<file path="config.mk">
export PLATFORM = ihp-sg13g2
export DESIGN_NAME = qspi_flash_cmd_mux
export DESIGN_NICKNAME = d
export VERILOG_FILES = /design/src/rtl/qspi_flash_cmd_mux.sv
export SDC_FILE = /design/constraint.sdc
export NUM_CORES = 1
export LEC_CHECK = 0
export ABC_AREA = 1
export CAP_MARGIN = 15
export CORE_ASPECT_RATIO = 1.2
export CORE_MARGIN = 25
export CORE_UTILIZATION = 50
export DETAILED_ROUTE_END_ITERATION = 7
export DONT_BUFFER_PORTS = 1
export GPL_TIMING_DRIVEN = 0
export PLACE_DENSITY = 0.68
export SYNTH_ARGS = -nofsm -noshare
export SYNTH_HDL_FRONTEND = slang
export SYNTH_SLANG_ARGS = --single-unit
</file>
<file path="constraint.sdc">
create_clock -name HCLK -period 1.3 [get_ports HCLK]
set_clock_uncertainty 0.2 [all_clocks]
set_input_delay 0.13 -clock HCLK [delete_from_list [all_inputs] [get_ports HCLK]]
set_output_delay 0.13 -clock HCLK [all_outputs]
set_load 0.02 [all_outputs]
</file>
<file path="src/rtl/qspi_flash_cmd_mux.sv">
// QSPI pad-sharing stage: passes the XIP reader through, or lets software drive a mode-0 SPI byte shifter over AHB-Lite.
// Define QSPI_CMD_IRQ_EN to add the transfer-complete irq output and STATUS bit2.
module qspi_flash_cmd_mux #(
  parameter int CLK_DIV = 2
) (
  input  logic        HCLK,
  input  logic        HRESETn,
  input  logic        HSEL,
  input  logic        HWRITE,
  input  logic        HREADY,
  input  logic [31:0] HADDR,
  input  logic [1:0]  HTRANS,
  input  logic [31:0] HWDATA,
  output logic        HREADYOUT,
  output logic [31:0] HRDATA,
  input  logic        xip_sck,
  input  logic        xip_ce_n,
  input  logic [3:0]  xip_dout,
  input  logic        xip_douten,
  output logic [3:0]  xip_din,
  output logic        sck,
  output logic        ce_n,
  output logic [3:0]  dout,
  output logic [3:0]  douten,
  input  logic [3:0]  din
`ifdef QSPI_CMD_IRQ_EN
  ,
  output logic        irq
`endif
);

  localparam int DIV_W = (CLK_DIV > 1) ? $clog2(CLK_DIV) : 1;
  localparam logic [DIV_W-1:0] DIV_LAST = DIV_W'(CLK_DIV - 1);

  typedef enum logic [1:0] {ST_IDLE, ST_LOW, ST_HIGH} state_t;

  state_t           r_state, w_nextState;
  logic [DIV_W-1:0] r_divCnt;
  logic [2:0]       r_bitCnt;
  logic [7:0]       r_tx, r_rx, r_rxData;
  logic             r_sck, r_mode, r_cs, r_owned;
  logic             r_dpValid, r_dpWrite;
  logic [1:0]       r_dpAddr;
  logic             w_busy, w_divDone, w_rise, w_fall, w_done;
  logic             w_wr, w_rd, w_wrCtrl, w_start, w_irqFlag;
  logic             w_unused;

  assign w_unused  = ^{HADDR[31:4], HADDR[1:0], HWDATA[31:8], HTRANS[0]};
  assign HREADYOUT = 1'b1;

  always_ff @(posedge HCLK or negedge HRESETn) begin
    if (!HRESETn) begin
      r_dpValid <= 1'b0;
      r_dpWrite <= 1'b0;
      r_dpAddr  <= 2'd0;
    end else if (HREADY) begin
      r_dpValid <= HSEL & HTRANS[1];
      r_dpWrite <= HWRITE;
      r_dpAddr  <= HADDR[3:2];
    end
  end

  assign w_busy    = (r_state != ST_IDLE);
  assign w_wr      = r_dpValid & r_dpWrite & HREADY;
  assign w_rd      = r_dpValid & ~r_dpWrite & HREADY;
  assign w_wrCtrl  = w_wr & (r_dpAddr == 2'd0) & ~w_busy;
  assign w_start   = w_wr & (r_dpAddr == 2'd1) & r_owned & ~w_busy;
  assign w_divDone = (r_divCnt == DIV_LAST);

  always_ff @(posedge HCLK or negedge HRESETn) begin
    if (!HRESETn) begin
      r_mode <= 1'b0;
      r_cs   <= 1'b0;
    end else if (w_wrCtrl) begin
      r_mode <= HWDATA[0];
      r_cs   <= HWDATA[1];
    end
  end

  // Ownership only moves while the other side is quiet: XIP idle to grab, shifter idle to release.
  always_ff @(posedge HCLK or negedge HRESETn) begin
    if (!HRESETn)
      r_owned <= 1'b0;
    else if (r_mode && xip_ce_n)
      r_owned <= 1'b1;
    else if (!r_mode && !w_busy)
      r_owned <= 1'b0;
  end

  always_ff @(posedge HCLK or negedge HRESETn) begin
    if (!HRESETn)
      r_state <= ST_IDLE;
    else
      r_state <= w_nextState;
  end

  always_comb begin
    w_nextState = r_state;
    w_rise      = 1'b0;
    w_fall      = 1'b0;
    w_done      = 1'b0;
    case (r_state)
      ST_IDLE: if (w_start) w_nextState = ST_LOW;
      ST_LOW: begin
        if (w_divDone) begin
          w_nextState = ST_HIGH;
          w_rise      = 1'b1;
        end
      end
      ST_HIGH: begin
        if (w_divDone) begin
          if (r_bitCnt == 3'd7) begin
            w_nextState = ST_IDLE;
            w_done      = 1'b1;
          end else begin
            w_nextState = ST_LOW;
            w_fall      = 1'b1;
          end
        end
      end
      default: w_nextState = ST_IDLE;
    endcase
  end

  // Shifter datapath: sample IO1 on the rising SCK edge, advance the MSB-first TX byte on the falling edge.
  always_ff @(posedge HCLK or negedge HRESETn) begin
    if (!HRESETn) begin
      r_divCnt <= '0;
      r_bitCnt <= 3'd0;
      r_tx     <= 8'd0;
      r_rx     <= 8'd0;
      r_rxData <= 8'd0;
      r_sck    <= 1'b0;
    end else if (w_start) begin
      r_tx     <= HWDATA[7:0];
      r_bitCnt <= 3'd0;
      r_divCnt <= '0;
      r_sck    <= 1'b0;
    end else if (w_busy) begin
      r_divCnt <= w_divDone ? '0 : r_divCnt + DIV_W'(1);
      if (w_rise) begin
        r_sck <= 1'b1;
        r_rx  <= {r_rx[6:0], din[1]};
      end
      if (w_fall) begin
        r_sck    <= 1'b0;
        r_tx     <= {r_tx[6:0], 1'b0};
        r_bitCnt <= r_bitCnt + 3'd1;
      end
      if (w_done) begin
        r_sck    <= 1'b0;
        r_rxData <= r_rx;
      end
    end
  end

`ifdef QSPI_CMD_IRQ_EN
  logic r_irq;

  always_ff @(posedge HCLK or negedge HRESETn) begin
    if (!HRESETn)
      r_irq <= 1'b0;
    else if (w_done)
      r_irq <= 1'b1;
    else if (w_rd && (r_dpAddr == 2'd2))
      r_irq <= 1'b0;
  end

  assign irq       = r_irq;
  assign w_irqFlag = r_irq;
`else
  assign w_irqFlag = 1'b0;
`endif

  always_comb begin
    HRDATA = '0;
    case (r_dpAddr)
      2'd0:    HRDATA[1:0] = {r_cs, r_mode};
      2'd2:    HRDATA[7:0] = r_rxData;
      2'd3:    HRDATA[2:0] = {w_irqFlag, r_owned, w_busy};
      default: HRDATA = '0;
    endcase
  end

  // IO1 stays an input in command mode; WP#/HOLD# are parked high.
  always_comb begin
    xip_din = din;
    if (r_owned) begin
      sck    = r_sck;
      ce_n   = ~r_cs;
      dout   = {2'b11, 1'b0, r_tx[7]};
      douten = 4'b1101;
    end else begin
      sck    = xip_sck;
      ce_n   = xip_ce_n;
      dout   = xip_dout;
      douten = {4{xip_douten}};
    end
  end

endmodule
</file>
# After elaboration in Yosys (flattened, before gate mapping)
# Cells that the tools add are included.
[totals]
ff_bits = 38
word_cells = 87
out_inout_bits = 47
[classes]
add_sub_neg = 2
n_bitwise = 11
mux = 36
n_reduce_logical = 16
eq_ne = 9
[op_table]
columns = ["op", "count"]
rows = [
  ["$mux W8", 3],
  ["$mux W1", 22],
  ["$pmux W2 S3", 2],
  ["$mux W3", 3],
  ["$reduce_and A3 Y1", 3],
  ["$and A1 B1 Y1", 8],
  ["$mux W4", 2],
  ["$reduce_bool A2 Y1", 4],
  ["$eq A2 B2 Y1 const B", 3],
  ["$mux W2", 3],
  ["$ne A2 B2 Y1 const B", 3],
  ["$mux W5", 1],
  ["$eq A2 B1 Y1 const B", 2],
  ["$logic_not A2 Y1", 2],
  ["$reduce_and A2 Y1", 2],
  ["$reduce_bool A4 Y1", 1],
  ["$add A3 B1 Y3 const B", 1],
  ["$eq A3 B3 Y1 const B", 1],
  ["$not A1 Y1", 3],
  ["$logic_and A1 B1 Y1", 2],
  ["$logic_not A1 Y1", 2],
  ["$add A1 B1 Y1 const B", 1],
]

# Depth between registers and ports, before layout
# Gate-level depths: netlist of the first run.
[depth]
depth_word = 8
ltp_mapped = 9
depth_no_buf = 8

# Least setup slack after synthesis of the first run
# Ideal clock, no wire load.
[synth_path]
kind = "register to register"
startpoint = "reg r_bitCnt[0]"
endpoint = "reg r_bitCnt[1]"
setup_slack_ns = 0.285
stages_incl_launch_ff = 6
arrival_time_ns = 0.688
path_buffers = 1
required_time_ns = 0.973
period_less_slack_ns = 1.015
setup_time_ns = 0.127
cell_sequence = "dfrbpq_1 -> nand3_1 -> nand2_2 -> buf_8 -> nand2_2 -> o21ai_1"
[synth_between]
elab_chain_len = 6
elab_cells_between_ends = 10
cone_classes = "add/sub: 1; eq/ne: 1; mux: 6; reduce/logical: 2"
[synth_lines]
columns = ["element", "line_no", "source"]
rows = [
  ["start: declaration", "39", "logic [2:0] r_bitCnt;"],
  ["start signal: assignment", "148", "r_bitCnt <= r_bitCnt + 3'd1;"],
  ["$eq A3 B3 Y1", "112", "if (r_bitCnt == 3'd7) begin"],
  ["$mux W1", "112", ""],
  ["$mux W1", "111", "if (w_divDone) begin"],
  ["$mux W1", "102", "case (r_state)"],
  ["$reduce_bool A2 Y1 (no source line)", "-", ""],
  ["$reduce_and A2 Y1 (no source line)", "-", ""],
]
# Parallel ways exist; a longest one is shown, timed or not. The select of a mux whose other input is x is not followed.
# A chain may end at the register's enable or synchronous reset.

# Worst setup path in the final report of the first run
[layout_path]
startpoint = "reg r_owned"
endpoint = "out douten[2]"
[layout_between]
elab_chain_len = 1
[layout_lines]
columns = ["element", "line_no", "source"]
rows = [
  ["start: declaration", "41", "logic r_sck, r_mode, r_cs, r_owned;"],
  ["start signal: assignment", "83", "r_owned <= 1'b0;"],
  ["start signal: assignment", "85", "r_owned <= 1'b1;"],
  ["start signal: assignment", "87", "r_owned <= 1'b0;"],
  ["$mux W4", "188", "if (r_owned) begin"],
  ["end: declaration", "24", "output logic [3:0] douten,"],
]
# No other way between the ends.

==> out/metrics.yaml, run 1 <==
sta:
  fin_tns_setup_ns: 0
  fmax_ghz: 0.816
  setup_violations: 0
  worst_pin_slew_ns: 0.288
  grt_setup_unrepaired: "false"
  hold_violations: 0
  drv_fanout: 1
  slew_headroom_pct: 88.5
  maxSlewViolCount: 0
  post-route-min-period_ns: 1.23
  final.period_utilization_pct: 94.3
  whs_ns: 0.0115
cells_and_area:
  area_delta_synth_final_pct: 24.6
  layout_common_cells: "38 x buf_1, 35 x dfrbpq_1, 27 x nand2_1"
  final_cells: 307
  layout.nets: 389
  layout_commonest_cell: "buf_1"
  fin_util_pct: 64.4
  antenna_cells: 0
  stdcell_area_um2: 4490
  layout-drive-gt1-share_pct: 17.6
drt:
  viasPerCell: 4.93
  wl_um: 7210
  drtPass1Iterations: 4
  drt_iter0_markers: 107
  wl_per_cell_um: 23.5
  post-route-drc-count: 0
  vias: 1513
  drtAntennaViolNets: 0
worst_hold_path:
  hold_class: "input port to register"
worst_setup_path:
  cp-start-kind: "register"
  cp_cell_sequence: "buf_8 > buf_8 > inv_2 > nand2_2 > buf_1"
  path_class: "register to primary output"
  crit_path_end_kind: "primary output"
  slowest_stage: "dfrbpq_2"
  crit_path_max_fanout: 8
  crit_required_ns: 0.97
  cpPeakStageDelay_ns: 0.19
  critPathArrivalTime_ns: 0.90
  path_common_cell: "buf_8"
yosys:
  syn_area_um2: 3600
  synth_area_leaders: "dfrbpq_1 52%, buf_1 6.2%, nand2_1 5.6%"
  syn_inst: 238
  yosys.area.top_type: "dfrbpq_1"
  yosysUniqueCellTypes: 23
  ys_ff_latch: 38
  synthFlopType: "dfrbpq_1"
  yosys_warnings: 1
  seq_area_frac_synth_pct: 51.7
  avgSynthCellArea_um2: 15.1
  yosysTopAreaCellShare_pct: 51.7
pwr:
  p_switching_mw: 0.554
  p_seq_share_pct: 65.6
  vdd_drop_max_mv: 5.12
  sw_frac_of_total_pct: 20.1
  powerDensity_nw_per_um2: 614
  power_frac_comb_pct: 15.6
  leakagePower_nw: 183
  power_frac_clock_pct: 18.7
  p_int_mw: 2.20
floorplan:
  taps: 0
  die_area_um2: 18200
  die_h_um: 143
  ioPinCount: 129
  start_util_pct: 51.7
  dieWidth_um: 127
  rows: 24
  core-area_um2: 6970
placed_design:
  gp_congestion: 0.552
  portBuffers: 0
  dp.cells: 268
  postPlaceCellArea_um2: 3820
  dpl.hpwl_um: 5410
cts:
  cts_tree: "built"
  cts.path.max_buffers: 2
  path_clk_slew_ns: 0.04
  numCtsBuffers: 9
  htreeDepth: 3
  clk_latency_ns: 0.22
  clkSinkCount: 38
  cts_root_buffer: "buf_4"
global_routing:
  grt_util_metal3_pct: 8.58
  grt_antenna_before_repair: 0
  first_global_vias: 1681
  grt_use_metal4_pct: 0
  grtUsageTotal_pct: 5.75
  use_metal2_pct: 15.2
  overflow: 0
  grt_pass1_wl_um: 11100
  grt-busiest-layer: "Metal2"
  grt_max_degree: 39
outcome:
  violations: "fanout limit"
  status: "finished with violations"
run:
  cap_violations: 0
## cells in the mapped netlist (3+ instances only)
library cell	count
dfrbpq_1	38
nand3_1	19
buf_8	5
o21ai_1	20
nor2_1	16
a21oi_1	17
nand2_1	28
nor2_2	4
inv_1	25
buf_1	31
inv_2	3
nor2b_1	11
mux2_1	3
nand2_2	7
## cell type report
cell class	count	area, µm²
buffer	38	397
clock buffer	9	131
clock inverter	2	10.9
fill	360	2480
inverter	29	183
multi-input combinational	131	1200
sequential	38	1870
tie	25	181
timing repair buffer	35	515
## worst max-delay path: cells and delay by family (launching register included)
family / cells / cell delay [ns]
buf+inv: 4 / 0.36
flops: 1 / 0.19
simple gates: 1 / 0.13
## registers in the layout (all words and copies together), names as in the netlist
register / cells
r_tx: 8
r_state: 2
r_mode: 1
r_rx: 8
r_dpWrite: 1
r_divCnt: 1
r_dpAddr: 2
r_sck: 1
r_rxData: 8
r_dpValid: 1
r_bitCnt: 3
r_owned: 1
r_cs: 1
## power groups by stage
| stage | clock network (mW) | logic [mW] | registers, mW |
|---|---|---|---|
| final | 0.517 | 0.431 | 1.81 |
| after global routing | 0.581 | 0.482 | 1.82 |
| after CTS | 0.530 | 0.381 | 1.81 |
| after detailed placement | 0 | 0.334 | 1.82 |
| after global placement | 0 | 0.324 | 1.82 |
| after floorplan | 0 | 0.282 | 1.81 |
## what timing repair did
item / CTS / global route
hold endpoints to repair: 54 / 38
setup buffers: 4 / 3
hold buffers: 19 / 2
setup endpoints to repair: 23 / 29
resized for setup: 10 / 18
pin swaps: 3 / 4
## final timing paths
path / slack (ns) / from / depth (start not counted) / end
worst max-delay path: 0.07 / r_owned / 5 / douten[2]
worst min-delay path: 0.01 / HREADY / 5 / r_cs
worst max register to register: 0.08 / r_owned / 10 / r_bitCnt[1]
worst min register to register: 0.09 / r_rx[3] / 2 / r_rx[3]
max in group asynchronous: 0.50 / HRESETn / 2 / r_tx[1]
min in group asynchronous: 0.36 / HRESETn / 2 / r_tx[4]
## cells by family after synthesis
| group | synth area share (%) |
|---|---|
| AND/OR/NAND/NOR | 20.5 |
| buffers and inverters | 15.2 |
| flip-flops | 51.7 |
| AO/OA/AOI/OAI | 9.32 |
| multiplexers | 2.07 |
| XOR/XNOR | 0.806 |
| other | 0.403 |
## metal layers
| layer | wire length (µm) | up-vias |
|---|---|---|
| Metal5 | 0 | - |
| Metal4 | 97 | 0 |
| Metal3 | 2990 | 18 |
| Metal2 | 4120 | 625 |
| Metal1 | - | 870 |
## metrics by stage
step	total power, mW	worst slack, ns
5_1_grt	2.88	0.00395
6_report	2.76	0.0739
2_1_floorplan	2.09	0.285
4_1_cts	2.72	0.000967
3_5_place_dp	2.16	-0.178
3_3_place_gp	2.15	0.166
No activity file was read; power rests on OpenSTA's default activity.
==> inputs of run 2 (changes only) <==
--- a/config.mk
+++ b/config.mk
@@ -9,11 +9,10 @@
 export CAP_MARGIN = 15
 export CORE_ASPECT_RATIO = 1.2
 export CORE_MARGIN = 25
-export CORE_UTILIZATION = 50
+export CORE_UTILIZATION = 29
 export DETAILED_ROUTE_END_ITERATION = 7
 export DONT_BUFFER_PORTS = 1
 export GPL_TIMING_DRIVEN = 0
-export PLACE_DENSITY = 0.68
 export SYNTH_ARGS = -nofsm -noshare
 export SYNTH_HDL_FRONTEND = slang
 export SYNTH_SLANG_ARGS = --single-unit
==> out/metrics.yaml, run 2 (same netlist as run 1, synthesis figures left out) <==
outcome:
  status: "finished with violations"
  violations: "fanout limit"
cells_and_area:
  layout_commonest_cell: "buf_1"
  layout-drive-gt1-share_pct: 16.4
  fillers: 790
  area_delta_synth_final_pct: 24.1
  layout_common_cells: "36 x buf_1, 35 x dfrbpq_1, 26 x nand2_1"
  layout.nets: 386
  antenna_cells: 0
  reg_top3: "r_rxData: 8 flops, r_rx: 8 flops, r_tx: 8 flops"
worst_setup_path:
  cp_num_cells: 4
  cp_num_buf_inv: 2
  crit_path_max_fanout: 6
  regToRegSetupSlack_ns: 0.08
  rr_worst_depth: 10
  path_delay_family: "simple AND/OR/NAND/NOR gates"
  cp_cell_sequence: "inv_2 > nor2_1 > inv_2 > nor2b_1"
  crit_required_ns: 0.97
  path_class: "register to primary output"
  cpPeakStageDelay_ns: 0.21
  critPathArrivalTime_ns: 0.90
  path_common_cell: "inv_2"
  slowest_stage: "dfrbpq_1"
  cp-start-kind: "register"
  crit_path_end_kind: "primary output"
cts:
  htreeDepth: 3
  cts.path.max_buffers: 2
  numCtsBuffers: 9
  clk_latency_ns: 0.22
  cts_tree: "built"
  clkSinkCount: 38
  path_clk_slew_ns: 0.04
  cts_root_buffer: "buf_4"
worst_hold_path:
  hold_class: "input port to register"
  hold_depth: 5
global_routing:
  grt-busiest-layer: "Metal2"
  grt_pass1_wl_um: 11700
  grt_util_metal3_pct: 6.52
  grtUsageTotal_pct: 4.10
  use_metal2_pct: 10.4
  grt_max_degree: 39
  grt_use_metal4_pct: 0
  overflow: 0
  first_global_vias: 1644
  grt_antenna_before_repair: 0
drt:
  wl_um: 7710
  drtPass1Iterations: 4
  vias: 1579
  drtAntennaViolNets: 0
  wl_per_cell_um: 25.4
  post-route-drc-count: 0
  viasPerCell: 5.19
  drt_iter0_markers: 46
placed_design:
  gp_congestion: 0.546
  portBuffers: 0
  dpl.hpwl_um: 5780
sta:
  slew_headroom_pct: 88.3
  fmax_ghz: 0.816
  grt_setup_unrepaired: "true"
  hold_violations: 0
  post-route-min-period_ns: 1.23
  maxSlewViolCount: 0
  final.period_utilization_pct: 94.3
  setup_violations: 0
  worst_pin_slew_ns: 0.293
  fin_tns_setup_ns: 0
  drv_fanout: 1
floorplan:
  taps: 0
  ioPinCount: 129
  rows: 31
  die_h_um: 172
  start_util_pct: 30.3
  die_area_um2: 26100
  core-area_um2: 11900
  dieWidth_um: 152
run:
  cap_violations: 0
pwr:
  finalPower_mw: 2.77
  leakagePower_nw: 483
  vdd_drop_max_mv: 11.1
  powerDensity_nw_per_um2: 619
run 2: cell count changes in the layout (fill, tap and decap cells not counted):
cell,previous run,this run
dlygate4sd3_1,20,19
nor2b_2,6,3
inv_1,23,25
buf_1,38,36
nor2b_1,5,8
inv_2,7,5
buf_4,13,12
nand2_2,8,9
nand2_1,27,26
buf_8,8,10
buf_2,2,1
run 2: timing repair:
item	CTS	global route
setup buffers	3	2
hold endpoints to repair	54	38
endpoints found under the setup margin	24	28
resized for setup	11	16
pin swaps	3	3
hold buffers	18	2
run 2: through the flow:
stage                     hold slack (ns)  std cells  util [%]  instance area [µm²]  setup slack (ns)
final                              0.0145        304      37.7                 4470            0.0739
after floorplan                    0.0270        261         -                 3770             0.285
after global placement             0.0324        261      31.8                 3770             0.176
after global routing               0.0103        304      37.7                 4470           -0.0474
after detailed placement           0.0357        268      32.2                 3820            -0.190
after CTS                          -0.164        300      36.4                 4320           -0.0160
run 2: cell type report:
class | instances | area [µm²] | area share [%]
multi-input cells | 131 | 1200 | 26.7
flip-flops and latches | 38 | 1870 | 41.8
plain buffers | 38 | 381 | 8.52
tie cells | 25 | 181 | 4.06
inverters | 29 | 180 | 4.02
clock buffers | 9 | 131 | 2.92
repair buffers | 32 | 524 | 11.7
clock inverters | 2 | 10.9 | 0.244
run 2: layer usage:
metal   vias to the layer above  wire length (µm)
Metal1                      856                 -
Metal2                      702              4120
Metal3                       21              3490
Metal4                        0                92
Metal5                        -                 0
run 2: worst register-to-register path, stage by stage (launching register included):
cell and delay, ns:
dfrbpq_1 0.19, buf_8 0.08, buf_8 0.08, nand2_2 0.05, inv_2 0.03, nand3_1 0.10, buf_8 0.12, buf_8 0.08
buf_8 0.08, nand3_1 0.04, nand2_1 0.06
run 2: power breakdown:
group	switching, mW	internal [mW]
Combinational	0.235	0.180
Clock	0.278	0.258
Sequential	0.0628	1.75
run 2: worst paths after layout:
path | from | end
min reg2reg | r_rx[4] | r_rx[4]
min | HREADY | r_cs
max in group asynchronous | HRESETn | r_mode
min in group asynchronous | HRESETn | r_rxData[2]
max reg2reg | r_owned | r_tx[2]
max | r_dpAddr[1] | HRDATA[6]
